## src/rtl/muldiv_sequencer.sv

```systemverilog
// muldiv_sequencer
//   Iterative multiply/divide unit that owns the HI/LO register pair.
//   MULTU/MULT use a WIDTH-step shift-add; DIVU/DIV use a WIDTH-step
//   restoring divide on operand magnitudes with sign fix-up at the end.
//   HI/LO are written only in the FIXUP state, so partial results never
//   leak out. MFHI/MFLO reads that arrive while busy are interlocked via stall.
//
//   Optional build macro: MULDIV_FAST_MULT_EN
//     defined   -> MULT/MULTU use one combinational multiply and skip CALC
//                  (result and done appear one edge after the start edge).
//     undefined -> every op is iterative; no multiplier is inferred.
//
// Ports
//   clock     in   rising-edge clock
//   reset_n   in   asynchronous active-low reset
//   start     in   request strobe, qualified by valid_ex
//   valid_ex  in   instruction in execute is valid
//   op        in   00 MULTU, 01 MULT, 10 DIVU, 11 DIV
//   rs_val    in   operand A (multiplicand / dividend)
//   rt_val    in   operand B (multiplier / divisor)
//   flush     in   cancel any in-flight operation (wins over start)
//   hilo_rd   in   execute holds an MFHI/MFLO
//   busy      out  operation in flight
//   done      out  one-cycle pulse, HI/LO just updated
//   stall     out  hilo_rd & busy (combinational)
//   hi, lo    out  HI/LO registers
module muldiv_sequencer #(
  parameter int WIDTH = 32
) (
  input  logic             clock,
  input  logic             reset_n,
  input  logic             start,
  input  logic             valid_ex,
  input  logic [1:0]       op,
  input  logic [WIDTH-1:0] rs_val,
  input  logic [WIDTH-1:0] rt_val,
  input  logic             flush,
  input  logic             hilo_rd,
  output logic             busy,
  output logic             done,
  output logic             stall,
  output logic [WIDTH-1:0] hi,
  output logic [WIDTH-1:0] lo
);

  localparam int            CW   = (WIDTH > 1) ? $clog2(WIDTH) : 1;
  localparam logic [CW-1:0] LAST = CW'(WIDTH - 1);

  typedef enum logic [1:0] {
    S_IDLE  = 2'd0,
    S_CALC  = 2'd1,
    S_FIXUP = 2'd2
  } state_e;

  state_e           state_q, state_d;
  logic [CW-1:0]    count_q, count_d;
  logic             done_q, done_d;
  logic [WIDTH-1:0] hi_q, hi_d;
  logic [WIDTH-1:0] lo_q, lo_d;
  logic             hilo_we;
  logic             accept;

  // Operand / iteration datapath (no reset: only meaningful once accepted)
  logic [WIDTH-1:0]   a_q;      // |rs| (or rs for unsigned ops)
  logic [WIDTH-1:0]   b_q;      // |rt| (or rt for unsigned ops)
  logic [WIDTH-1:0]   rs_q;     // original rs, needed for divide-by-zero HI
  logic               is_div_q;
  logic               neg_q;    // product / quotient must be negated
  logic               rneg_q;   // remainder must be negated
  logic [2*WIDTH-1:0] acc_q;    // {partial hi / remainder, multiplier / quotient}
  logic [2*WIDTH-1:0] prod_raw;

  // Magnitude of a possibly-signed operand.
  function automatic logic [WIDTH-1:0] mag(input logic [WIDTH-1:0] x,
                                           input logic             sgn);
    return (sgn && x[WIDTH-1]) ? -x : x;
  endfunction

  function automatic logic [WIDTH-1:0] cond_neg_w(input logic [WIDTH-1:0] x,
                                                  input logic             n);
    return n ? -x : x;
  endfunction

  function automatic logic [2*WIDTH-1:0] cond_neg_dw(input logic [2*WIDTH-1:0] x,
                                                     input logic               n);
    return n ? -x : x;
  endfunction

  // One shift-add step: add multiplicand into the upper half when the
  // current multiplier LSB is set, then shift the whole accumulator right
  // (the extra sum bit carries into the top).
  function automatic logic [2*WIDTH-1:0] mul_step(input logic [2*WIDTH-1:0] acc,
                                                  input logic [WIDTH-1:0]   a);
    logic [WIDTH:0] sum;
    sum = {1'b0, acc[2*WIDTH-1:WIDTH]} + (acc[0] ? {1'b0, a} : '0);
    return {sum, acc[WIDTH-1:1]};
  endfunction

  // One restoring-divide step: shift the next dividend bit into the partial
  // remainder, trial-subtract the divisor and keep the result if it did not
  // borrow. The quotient bit fills in from the bottom as dividend bits leave.
  function automatic logic [2*WIDTH-1:0] div_step(input logic [2*WIDTH-1:0] acc,
                                                  input logic [WIDTH-1:0]   b);
    logic [WIDTH:0] shifted;
    logic [WIDTH:0] diff;
    shifted = {acc[2*WIDTH-1:WIDTH], acc[WIDTH-1]};
    diff    = shifted - {1'b0, b};
    if (!diff[WIDTH]) return {diff[WIDTH-1:0], acc[WIDTH-2:0], 1'b1};
    else              return {shifted[WIDTH-1:0], acc[WIDTH-2:0], 1'b0};
  endfunction

  assign accept = (state_q == S_IDLE) && start && valid_ex && !flush;

  // ---- FSM state register ----
  always_ff @(posedge clock or negedge reset_n) begin
    if (!reset_n) begin
      state_q <= S_IDLE;
      count_q <= '0;
    end else begin
      state_q <= state_d;
      count_q <= count_d;
    end
  end

  // ---- FSM next-state logic ----
  always_comb begin
    state_d = state_q;
    count_d = count_q;
    if (flush) begin
      state_d = S_IDLE;
      count_d = '0;
    end else begin
      case (state_q)
        S_IDLE: begin
          if (accept) begin
            count_d = '0;
`ifdef MULDIV_FAST_MULT_EN
            state_d = op[1] ? S_CALC : S_FIXUP;
`else
            state_d = S_CALC;
`endif
          end
        end
        S_CALC: begin
          count_d = count_q + CW'(1);
          if (count_q == LAST) state_d = S_FIXUP;
        end
        S_FIXUP: state_d = S_IDLE;
        default: state_d = S_IDLE;
      endcase
    end
  end

  // ---- FSM outputs ----
  always_comb begin
    busy    = (state_q != S_IDLE);
    stall   = hilo_rd && (state_q != S_IDLE);
    hilo_we = (state_q == S_FIXUP) && !flush;
    done_d  = hilo_we;
  end

`ifdef MULDIV_FAST_MULT_EN
  assign prod_raw = {{WIDTH{1'b0}}, a_q} * {{WIDTH{1'b0}}, b_q};
`else
  assign prod_raw = acc_q;
`endif

  // Sign correction and special cases, consumed only in FIXUP.
  always_comb begin
    hi_d = hi_q;
    lo_d = lo_q;
    if (!is_div_q) begin
      {hi_d, lo_d} = cond_neg_dw(prod_raw, neg_q);
    end else if (b_q == '0) begin
      lo_d = '1;
      hi_d = rs_q;
    end else begin
      // Most-negative / -1 falls out naturally: magnitude quotient is
      // 2^(WIDTH-1), whose negation is itself.
      lo_d = cond_neg_w(acc_q[WIDTH-1:0], neg_q);
      hi_d = cond_neg_w(acc_q[2*WIDTH-1:WIDTH], rneg_q);
    end
  end

  // ---- result registers ----
  always_ff @(posedge clock or negedge reset_n) begin
    if (!reset_n) begin
      hi_q   <= '0;
      lo_q   <= '0;
      done_q <= 1'b0;
    end else begin
      done_q <= done_d;
      if (hilo_we) begin
        hi_q <= hi_d;
        lo_q <= lo_d;
      end
    end
  end

  // ---- operand latch / iteration ----
  always_ff @(posedge clock) begin
    if (accept) begin
      a_q      <= mag(rs_val, op[0]);
      b_q      <= mag(rt_val, op[0]);
      rs_q     <= rs_val;
      is_div_q <= op[1];
      neg_q    <= op[0] && (rs_val[WIDTH-1] ^ rt_val[WIDTH-1]);
      rneg_q   <= op[0] && rs_val[WIDTH-1];
      acc_q    <= {{WIDTH{1'b0}}, op[1] ? mag(rs_val, op[0]) : mag(rt_val, op[0])};
    end else if (state_q == S_CALC) begin
      acc_q <= is_div_q ? div_step(acc_q, b_q) : mul_step(acc_q, a_q);
    end
  end

  assign hi   = hi_q;
  assign lo   = lo_q;
  assign done = done_q;

endmodule

```

## config.mk

```make
export PLATFORM = ihp-sg13g2
export DESIGN_NAME = muldiv_sequencer
export DESIGN_NICKNAME = d
export VERILOG_FILES = /design/src/rtl/muldiv_sequencer.sv
export SDC_FILE = /design/constraint.sdc
export NUM_CORES = 1
export LEC_CHECK = 0
export BUFFER_PORTS_ARGS = -buffer_cell sg13g2_buf_2
export CAP_MARGIN = 10
export CORE_UTILIZATION = 55
export DETAILED_ROUTE_END_ITERATION = 10
export GPL_ROUTABILITY_DRIVEN = 0
export PLACE_DENSITY = 0.74
export SLEW_MARGIN = 20
export SYNTH_ARGS = -nofsm -noshare
export SYNTH_HDL_FRONTEND = slang
export SYNTH_SLANG_ARGS = --single-unit
```

## constraint.sdc

```tcl
create_clock -name clock -period 3.6 [get_ports clock]
set_input_delay 0.36 -clock clock [delete_from_list [all_inputs] [get_ports clock]]
set_output_delay 0.36 -clock clock [all_outputs]
set_load 0.05 [all_outputs]
```

# --- After elaboration in Yosys (flattened, before gate mapping) ---
# Cells that the tools add are included.
word_totals:
  register_bits: 235
  inputBits: 72
  out_inout_bits: 67
  elab_cells: 65
classes:
  add_sub_neg: 8
  n_eq_ne: 5
  n_mux: 22
  bitwise_logic: 1
  n_reduce_logical: 16
op_table:
  columns: ["cell", "count"]
  rows:
  - ["2-to-1 mux 32 bit", 12]
  - ["2-to-1 mux 64 bit", 3]
  - ["negation 32 bit", 4]
  - ["negation 64 bit", 1]
  - ["adder 32 x 32 -> 33 bit", 1]
  - ["subtractor 33 x 32 -> 33 bit", 1]
  - ["zero test 32 bit", 1]
  - ["2-to-1 mux 5 bit", 2]
  - ["case mux 5 bit (2 select lines)", 1]
  - ["logical AND 1 bit", 8]
  - ["2-to-1 mux 2 bit", 3]
  - ["inequality test 3 bit (second input constant)", 2]
  - ["adder 5 x 1 -> 5 bit (second input constant)", 1]
  - ["equality test 5 bit (second input constant)", 1]
  - ["case mux 2 bit (2 select lines)", 1]
  - ["AND reduction 2 bit", 2]
  - ["nonzero test 2 bit", 2]
  - ["nonzero test 3 bit", 1]
  - ["equality test 2 x 1 -> 1 bit (second input constant)", 1]
  - ["equality test 2 bit (second input constant)", 1]
  - ["zero test 2 bit", 1]
  - ["zero test 1 bit", 1]
  - ["XOR 1 bit", 1]

# --- Logic depth before layout (Yosys ltp) ---
# Gate-level depths: netlist of the first run.
logic_depth:
  depth_word: 7
  depth_mapped: 21
  depth_no_buf: 14

# --- Least setup slack after synthesis of the first run ---
# No wires, ideal clock.
synth_path:
  kind: "register -> register"
  from: "register acc_q[3]"
  to: "register hi_q[14] (netlist: hi[14])"
  setup_ns: 0.123
  arrival_time_ns: 2.520
  t_required_ns: 3.477
  slack_ns: 0.956
  path_stages_with_launch: 21
  path_buffers: 6
  period_less_slack_ns: 2.644
  cell_sequence: "dfrbpq_1 > buf_8 > or4_1 > buf_4 > nor4_2 > and4_1 > buf_4 > nand4_1 > nor4_2 > nand4_1 > buf_4 > or4_1 > or2_1 > buf_4 > nand2b_2 > buf_8 > nor3_2 > mux2_1 > a21oi_1 > o21ai_1 > mux2_1"
synth_via:
  elab_chain_len: 3
synth_rtl:
  columns: ["element", "line_no", "source"]
  rows:
  - ["start: declaration", "70", "logic [2*WIDTH-1:0] acc_q;"]
  - ["start signal: assignment", "209", "acc_q <= {{WIDTH{1'b0}}, op[1] ? mag(rs_val, op[0]) : mag(rt_val, op[0])};"]
  - ["start signal: assignment", "211", "acc_q <= is_div_q ? div_step(acc_q, b_q) : mul_step(acc_q, a_q);"]
  - ["negation 64 bit", "86", "return n ? -x : x;"]
  - ["2-to-1 mux 64 bit", "86", null]
  - ["2-to-1 mux 32 bit", "172", "if (!is_div_q) begin"]
  - ["end signal: assignment", "194", "hi_q <= hi_d;"]
  - ["end: declaration", "58", "logic [WIDTH-1:0] hi_q, hi_d;"]
# Every way passes these cells.
# A chain may end at the register's enable or synchronous reset.

# --- Final worst setup path of the first run ---
layout_path:
  from: "register acc_q[0]"
  to: "register acc_q[63]"
layout_via:
  elab_chain_len: 3
layout_rtl:
  columns: ["element", "line_no", "source"]
  rows:
  - ["2-to-1 mux 32 bit", "95", "sum = {1'b0, acc[2*WIDTH-1:WIDTH]} + (acc[0] ? {1'b0, a} : '0);"]
  - ["adder 32 x 32 -> 33 bit", "95", null]
  - ["2-to-1 mux 64 bit", "211", null]
# Every way passes these cells.

==> flow_metrics.tcl, run 1 <==
set metrics [dict create \
    status "completed" \
    ys_types 38 \
    path_class "reg2reg" \
    crit_required_ns 3.78 \
    numCtsBuffers 39 \
    cts_hold_buf 0 \
    syn_area_mm2 0.0347 \
    fin_cells 2852 \
    clk_pin_slew_ns 0.03 \
    arrival_ns 3.51 \
    dp.cells 2809 \
    ys_ff_latch 234 \
    reg2reg_to "acc_q[63]" \
    synth_top_area_share_pct 33.0 \
    die_y_um 286 \
    cp-start-kind "flip-flop" \
    reg2reg_slack_ns 0.27 \
    root_buffer "buf_8" \
    yosysSeqAreaShare_pct 33.0 \
    power_leakage_nw 1750 \
    drv_fanout 0 \
    cts_buffer_depth 3 \
    cts_tree "built" \
    die-area_mm2 0.0819 \
    fin_crit_ns 3.33 \
    period_share_pct 92.5 \
    grt_pass1_wl_um 133000 \
    crit_family "compound AO/OA/AOI/OAI gates" \
    setup_viol 0 \
    dp_hpwl_um 72600 \
    fmaxAchievable_mhz 300 \
    drt-pass1-iter-count 5 \
    area_growth_pct 8.36 \
    r2r_cells 19 \
    setup_tns_ns 0 \
    slew-limit-headroom_pct 72.4 \
    holdPathEnd "rs_q[29]" \
    ctsResizeCount 0 \
    antenna_found_initial 0 \
    startpoint "acc_q[0]" \
    syn_avg_cell_area_um2 13.2 \
    viasPerCell 6.79 \
    clk_latency_ns 0.31 \
    max_cap_viol_count 0 \
    final_common_cell "o21ai_1" \
    critical_path_buf_inv_count 5 \
    cpMaxStageDelayCell "a221oi_1" \
    clkSinkCount 234 \
    hold_path_class "in2reg" \
    rsz0062_at_grt "no" \
    power_density_mw_per_mm2 311 \
    vdd_drop_max_mv 9.93 \
    wl_per_cell_um 31.2 \
    worstMarginPinSlew_ns 0.691 \
    hold_violations 0 \
    rows 66 \
    ios 139 \
    drive_above_1_share_pct 7.29 \
    path_max_fanout 8 \
    regToRegStartpoint "acc_q[0]" \
    io_buffers 138 \
    num_tap_cells 0 \
    final_max_slew_viol_count 0 \
    yosys-top-cells-area "dfrbpq_1 (33%), o21ai_1 (9.1%), xnor2_1 (7.4%)" \
    cp_common_cell "buf_1" \
    hp-start "rs_val[29]" \
    crit_chain "buf_1 > buf_1 > buf_1 > buf_1 > buf_1 > nand2_1 > nand2_1 > and2_1 > nor3_1 > a21o_1 > or3_1 > a221oi_1 > a22oi_1 > a221oi_1 > nand2b_1 > o21ai_1 > a21oi_1 > o21ai_1 > a22oi_1" \
    layout_common_cells "o21ai_1 (349), nand2_1 (324), dfrbpq_1 (234), buf_1 (217), xnor2_1 (176)" \
    dieWidth_um 286 \
    diodes 0 \
    stdcell_area_mm2 0.0376 \
    slowest_delay_ns 0.34 \
    placed_area_mm2 0.0359 \
    yosysWarnings 1 \
    ant_nets 0 \
    htreeDepth 3 \
    cp-end-kind "flip-flop" \
    grt_max_degree 9 \
    nNetsFinal 2923 \
    first_iter_violations 1641 \
    drc 0 \
    synth_cells 2620 \
    overflow 0 \
    wirelength_um 88900 \
    min_path_cells 3 \
    synth_area_leader_cell "dfrbpq_1" \
    grt_pass1_vias 18407 \
    start_util_pct 55.5 \
    vias 19373 \
    design.core.area_mm2 0.0625 \
    power_mw 11.7 \
    finClkSkew_ns 0.0111 \
    track_usage_pct 14.0 \
]
-- power breakdown --
group | switching [mW] | internal [mW]
clock network | 0.846 | 1.51
logic | 2.81 | 1.80
registers | 0.545 | 4.17
-- final cells by class --
| cell class | instances | area, um^2 |
|---|---|---|
| Multi-Input combinational cell | 1929 | 19700 |
| Fill cell | 3400 | 24900 |
| Inverter | 125 | 684 |
| Timing Repair Buffer | 360 | 2870 |
| Clock buffer | 42 | 1710 |
| Sequential cell | 234 | 11500 |
| Tie cell | 162 | 1180 |
-- stage by stage --
| stage | setup slack [ns] | utilization, % | hold slack [ns] |
|---|---|---|---|
| finish | 0.272 | 60.1 | 0.253 |
| global route | 0.0312 | 60.1 | 0.217 |
| CTS | 0.279 | 60.1 | 0.228 |
| detailed placement | 0.309 | 57.4 | 0.281 |
| global placement | 0.461 | 57.4 | 0.271 |
| floorplan | 0.956 | - | 0.262 |
-- flip-flops by register name (all words and copies together), names as in the netlist, 2 cells and up --
signal   flops
a_q         32
hi          32
b_q         32
state_q      2
rs_q        31
count_q      5
acc_q       64
lo          32
-- per-layer routing --
layer | GRT usage [%] | vias up | wire, um
Metal1 | - | 9290 | -
Metal2 | 33.6 | 9066 | 42000
Metal3 | 22.3 | 1001 | 39500
Metal4 | 1.09 | 16 | 7230
Metal5 | 0 | - | 104
-- what timing repair did --
| action | CTS | global route |
|---|---|---|
| setup buffers | 0 | 1 |
| hold endpoints to repair | 0 | 0 |
| setup endpoints to repair | 0 | 2 |
-- worst min-delay path: stages --
cell and delay, ns:
buf_2 0.08, nand2_1 0.04, o21ai_1 0.04
-- synth_stat cells (all sizes together) --
| master | n |
|---|---|
| nand2 | 326 |
| tiehi | 1 |
| buf | 331 |
| a22oi | 105 |
| dfrbpq | 234 |
| mux2 | 68 |
| or3 | 10 |
| o21ai | 349 |
| a21oi | 131 |
| xnor2 | 176 |
| and2 | 33 |
| xor2 | 78 |
| nand4 | 18 |
| nor2b | 41 |
| nor2 | 175 |
| and3 | 12 |
| nand2b | 74 |
| nor3 | 66 |
| a221oi | 51 |
| nand3 | 65 |
| or4 | 11 |
| inv | 125 |
| nor4 | 46 |
| nand3b | 15 |
| and4 | 2 |
| or2 | 38 |
| a21o | 39 |
-- cells by family (layout without fill, tap and decap cells) --
family,after synthesis,count (layout),synth area share (%)
other,1,162,0.0209
buffers and inverters,456,527,10.2
AO/OA/AOI/OAI,675,675,19.4
multiplexers,68,68,3.56
flip-flops,234,234,33.0
AND/OR/NAND/NOR,932,932,23.2
XOR/XNOR,254,254,10.6
-- how the worst max path moves through the flow --
stage | end | slack (ns) | depth (start not counted)
floorplan | hi[14] | 0.96 | 20
global placement | hi[14] | 0.46 | 15
detailed placement | acc_q[62] | 0.31 | 19
CTS | acc_q[62] | 0.28 | 19
global route | acc_q[63] | 0.03 | 19
finish | acc_q[63] | 0.27 | 19
No activity file was read; power rests on OpenSTA's default activity.
==> run 2, diff against run 1 <==
- CAP_MARGIN: 10 -> not set
- GPL_TIMING_DRIVEN: not set -> 0
==> flow_metrics.tcl, run 2 (same netlist as run 1, synthesis figures left out) <==
set metrics [dict create \
    vdd_drop_max_mv 7.56 \
    grt_pass1_vias 19997 \
    layout_common_cells "buf_1 (402), o21ai_1 (349), nand2_1 (324), dfrbpq_1 (234), buf_2 (182)" \
    fmaxAchievable_mhz 287 \
    status "completed" \
    hold_path_class "in2reg" \
    nNetsFinal 3181 \
    hp-start "rs_val[7]" \
    power_density_mw_per_mm2 311 \
    clkSinkCount 234 \
    wl_per_cell_um 35.5 \
    top_register "acc_q" \
    num_tap_cells 0 \
    clk_pin_slew_ns 0.03 \
    power_leakage_nw 1630 \
    grt_pass1_wl_um 158000 \
    path_max_fanout 8 \
    period_share_pct 96.7 \
    die_y_um 286 \
    vias 21506 \
    die-area_mm2 0.0819 \
    power_mw 12.4 \
    finClkSkew_ns 0.0154 \
    dp_hpwl_um 91400 \
    worstMarginPinSlew_ns 0.567 \
    io_buffers 123 \
    regToRegStartpoint "acc_q[2]" \
    track_usage_pct 17.4 \
    path_class "reg2reg" \
    reg2reg_slack_ns 0.12 \
    drt-pass1-iter-count 5 \
    ant_nets 0 \
    slew-limit-headroom_pct 77.4 \
    htreeDepth 3 \
    first_iter_violations 2070 \
    setup_viol 0 \
    clk_latency_ns 0.31 \
    min_path_cells 2 \
    grt_max_degree 9 \
    ios 139 \
    final_max_slew_viol_count 0 \
    start_util_pct 55.5 \
    largest_reg_flops 64 \
    viasPerCell 6.91 \
    fin_crit_ns 3.48 \
    overflow 0 \
    numCtsBuffers 39 \
    arrival_ns 3.65 \
    cp-start-kind "flip-flop" \
    area_growth_pct 15.0 \
    reg2reg_to "hi[2]" \
    final_util_pct 63.8 \
    final_common_cell "buf_1" \
    setup_tns_ns 0 \
    r2r_cells 22 \
    drv_fanout 0 \
    root_buffer "buf_8" \
    design.core.area_mm2 0.0625 \
    dieWidth_um 286 \
    hold_violations 0 \
    rows 66 \
    cp-end-kind "flip-flop" \
    wirelength_um 111000 \
    drive_above_1_share_pct 9.04 \
    post-place-ws_ns -0.211 \
    holdPathEnd "rs_q[7]" \
    drc 0 \
    crit_required_ns 3.77 \
    antenna_found_initial 0 \
    fin_ws_ns 0.120 \
    cts_buffer_depth 3 \
    max_cap_viol_count 0 \
    whs_ns 0.270 \
    num-fill-cells 3324 \
    cts_tree "built" \
]
run 2: layer usage:
layer	wire [um]	GRT usage, %	share of wire [%]
Metal2	46400	39.4	42
Metal3	47300	26.7	43
Metal4	15900	4.62	14
Metal5	965	0.335	0.87
run 2: cell type report:
cell class                 instances  area (um^2)  share of cell area, %
multi-input combinational       1929        19700                   49.3
sequential                       234        11500                   28.7
buffer                           331         2850                   7.14
timing repair buffer             287         2320                   5.83
clock buffer                      42         1710                   4.28
tie                              162         1180                   2.95
inverter                         125          684                   1.71
antenna                            1         5.44                 0.0136
run 2: through the flow:
step	instances	cell area, um^2
6_report	3111	39900
4_1_cts	3106	39800
3_5_place_dp	3064	38100
3_3_place_gp	2904	37000
5_1_grt	3110	39900
2_1_floorplan	2781	35900
run 2: worst max path at each step:
stage	startpoint	endpoint	slack, ns	depth (start not counted)
6_report	acc_q[2]	hi[2]	0.12	22
5_1_grt	acc_q[2]	hi[6]	-0.01	22
4_1_cts	acc_q[2]	hi[2]	0.01	22
3_5_place_dp	acc_q[0]	lo[3]	-0.21	18
3_3_place_gp	acc_q[3]	hi[3]	0.44	20
2_1_floorplan	acc_q[3]	hi[14]	0.96	20
run 2: timing repair:
action | 4_1_cts | 5_1_grt
setup buffers | 0 | 4
hold endpoints to repair | 0 | 0
gates resized for setup | 2 | 6
hold buffers | 0 | 0
pin swaps | 0 | 6
endpoints found under the setup margin | 12 | 35
run 2: critical path, stage by stage, from the launching register on:
cell,delay [ns]
dfrbpq_1,0.19
buf_8,0.09
or4_1,0.21
buf_4,0.09
nor4_2,0.19
and4_1,0.19
buf_4,0.10
nand4_1,0.19
nor4_2,0.22
nand4_1,0.20
buf_4,0.13
or4_1,0.20
or2_1,0.12
buf_4,0.08
nand2b_2,0.11
buf_8,0.11
buf_16,0.08
buf_2,0.14
buf_8,0.11
buf_4,0.11
o21ai_1,0.15
xor2_1,0.26
o21ai_1,0.09
run 2: where the power goes:
part	internal (mW)	switching (mW)
Clock	1.51	0.863
Sequential	4.16	0.112
Combinational	2.14	3.63
==> run 3, diff against run 2 <==
- ABC_AREA: not set -> 1
- PLACE_DENSITY: 0.74 -> 0.75
==> flow_metrics.tcl, run 3 <==
set metrics [dict create \
    ys_types 39 \
    num-fill-cells 2698 \
    track_usage_pct 17.3 \
    arrival_ns 4.00 \
    slowest_delay_ns 0.20 \
    metal4_usage_pct 3.64 \
    cts_hold_buf 0 \
    overflow 0 \
    ios 139 \
    syn_area_mm2 0.0325 \
    finClkSkew_ns 0.0116 \
    grt_max_degree 9 \
    htreeDepth 3 \
    vias 21152 \
    power_density_mw_per_mm2 377 \
    clk_pin_slew_ns 0.03 \
    rows 63 \
    area_growth_pct 27.9 \
    dp_hpwl_um 79800 \
    reg2reg_to "acc_q[48]" \
    cpMaxStageDelayCell "dfrbpq_2" \
    cp-start-kind "flip-flop" \
    top_register "acc_q" \
    drive_above_1_share_pct 18.7 \
    path_max_fanout 5 \
    viasPerCell 6.54 \
    final_common_cell "buf_1" \
    crit_family "simple AND/OR/NAND/NOR gates" \
    min_path_cells 3 \
    yosysWarnings 1 \
    violations "setup timing" \
    start_util_pct 56.3 \
    busiest_layer "Metal2" \
    status "finished, violations left" \
    first_iter_violations 2468 \
    ant_nets 0 \
    drv_fanout 0 \
    syn_avg_cell_area_um2 13.5 \
    r2r_cells 46 \
    num_tap_cells 0 \
    path_depth 46 \
    die_y_um 278 \
    nNetsFinal 3303 \
    largest_reg_flops 64 \
    grt_pass1_vias 18565 \
    dieWidth_um 278 \
    hp-start "rs_val[2]" \
    yosys-top-cells-area "dfrbpq_1 (35%), a21oi_1 (7.3%), o21ai_1 (6.8%)" \
    stdcell_area_mm2 0.0415 \
    grt_pass1_wl_um 148000 \
    rsz0062_at_grt "yes" \
    synth_cells 2399 \
    wirelength_um 108000 \
    hold_path_class "in2reg" \
    critical_path_buf_inv_count 24 \
    drc 0 \
    synth_area_leader_cell "dfrbpq_1" \
    io_buffers 131 \
    ys_ff_latch 234 \
    diodes 0 \
    period_share_pct 106 \
    dp.cells 2834 \
    fin_ws_ns -0.234 \
    path_class "reg2reg" \
    crit_required_ns 3.77 \
    cts_buffer_depth 3 \
    synth_top_area_share_pct 35.3 \
    power_leakage_nw 1340 \
    max_cap_viol_count 0 \
    final_max_slew_viol_count 0 \
    slew-limit-headroom_pct 81.1 \
    numCtsBuffers 39 \
    cts_tree "built" \
    ys.flop_type "dfrbpq_1" \
    antenna_found_initial 0 \
    regToRegStartpoint "acc_q[32]" \
    root_buffer "buf_8" \
    cp_common_cell "buf_1" \
    yosysSeqAreaShare_pct 35.3 \
    yosysMostFrequentCell "nand2_1" \
    clk_latency_ns 0.31 \
    setup_viol 40 \
    grt_use_metal3_pct 26.5 \
    die-area_mm2 0.0773 \
    hold_violations 0 \
    layout_common_cells "buf_1 (541), o21ai_1 (245), inv_1 (238), nand2_1 (231), dfrbpq_1 (231)" \
    placed_area_mm2 0.0359 \
    fin_cells 3232 \
    clkSinkCount 234 \
    worstMarginPinSlew_ns 0.475 \
    design.core.area_mm2 0.0577 \
    grt_util_metal2_pct 40.7 \
    vdd_drop_max_mv 14.7 \
    drt-pass1-iter-count 7 \
    holdPathEnd "rs_q[2]" \
    cp-end-kind "flip-flop" \
    synth_common_cells "nand2_1 (271), a21oi_1 (262), o21ai_1 (245)" \
    reg2reg_slack_ns -0.23 \
    fin_crit_ns 3.83 \
    wl_per_cell_um 33.5 \
    fmaxAchievable_mhz 261 \
    whs_ns 0.252 \
    setup_tns_ns -4.97 \
]
==> run 3: cell count changes after synthesis, moves of 35 or more <==
| cell | change |
|---|---|
| buf_1 | -159 |
| a21oi_1 | +131 |
| inv_1 | +115 |
| o21ai_1 | -104 |
| xnor2_1 | -69 |
| xor2_1 | -64 |
| nand2_1 | -53 |
| nor2_1 | +53 |
| mux2_1 | -52 |
| a21oi_2 | +51 |
| buf_2 | -48 |
| inv_2 | +44 |
| buf_8 | +43 |
| or2_1 | -35 |
==> run 3: area by class of cell <==
| cell class | instances | area [um^2] | share of cell area [%] |
|---|---|---|---|
| buffer | 178 | 3090 | 7.44 |
| clock buffer | 42 | 1710 | 4.12 |
| inverter | 308 | 1960 | 4.71 |
| multi-input combinational | 1676 | 16500 | 39.8 |
| sequential | 234 | 11500 | 27.6 |
| tie | 162 | 1180 | 2.83 |
| timing repair buffer | 632 | 5590 | 13.5 |
==> run 3: repair_timing <==
action | CTS | global route
cloned | 0 | 0
setup buffers | 246 | 186
gates resized for setup | 52 | 152
endpoints found under the setup margin | 64 | 77
pin swaps | 26 | 82
==> run 3: logic make-up after synthesis <==
kind of cell	after synthesis	synth area share (%)
other	1	0.0224
AND/OR/NAND/NOR	837	21.5
XOR/XNOR	121	5.41
buffers and inverters	488	15.2
flip-flops	234	35.3
multiplexers	16	0.894
AO/OA/AOI/OAI	702	21.7
==> run 3: through the flow <==
stage                     utilization, %  power (mW)  worst slack [ns]
after global placement              60.3        11.0            -0.149
after CTS                           68.6        14.4            -0.107
after detailed placement            62.1        11.4            -0.703
after floorplan                        -        9.66             0.384
final                               71.9        15.6            -0.234
after global routing                71.9        16.3            -0.457
==> run 3: power breakdown <==
group | internal [mW] | total (mW) | switching [mW]
combinational | 3.47 | 8.13 | 4.65
sequential | 4.71 | 5.14 | 0.430
clock | 1.51 | 2.37 | 0.855
==> run 3: per-layer routing <==
metal / vias to the layer above / wire, um
Metal5: - / 531
Metal4: 73 / 16200
Metal3: 1817 / 45100
Metal2: 9615 / 46300
Metal1: 9647 / -
==> run 3: how the worst max path moves through the flow <==
stage | startpoint | endpoint | slack [ns]
floorplan | acc_q[32] | hi[26] | 0.38
global placement | rs_val[0] | acc_q[30] | -0.15
detailed placement | acc_q[34] | acc_q[34] | -0.70
CTS | acc_q[0] | lo[8] | -0.11
global route | acc_q[32] | acc_q[48] | -0.46
finish | acc_q[32] | acc_q[48] | -0.23
==> run 3: worst register-to-register path, delay by kind of cell (launching register included) <==
| kind | cells | stage delay, ns |
|---|---|---|
| compound gates | 1 | 0.06 |
| flops | 1 | 0.20 |
| simple gates | 21 | 1.78 |
| buf+inv | 24 | 1.67 |
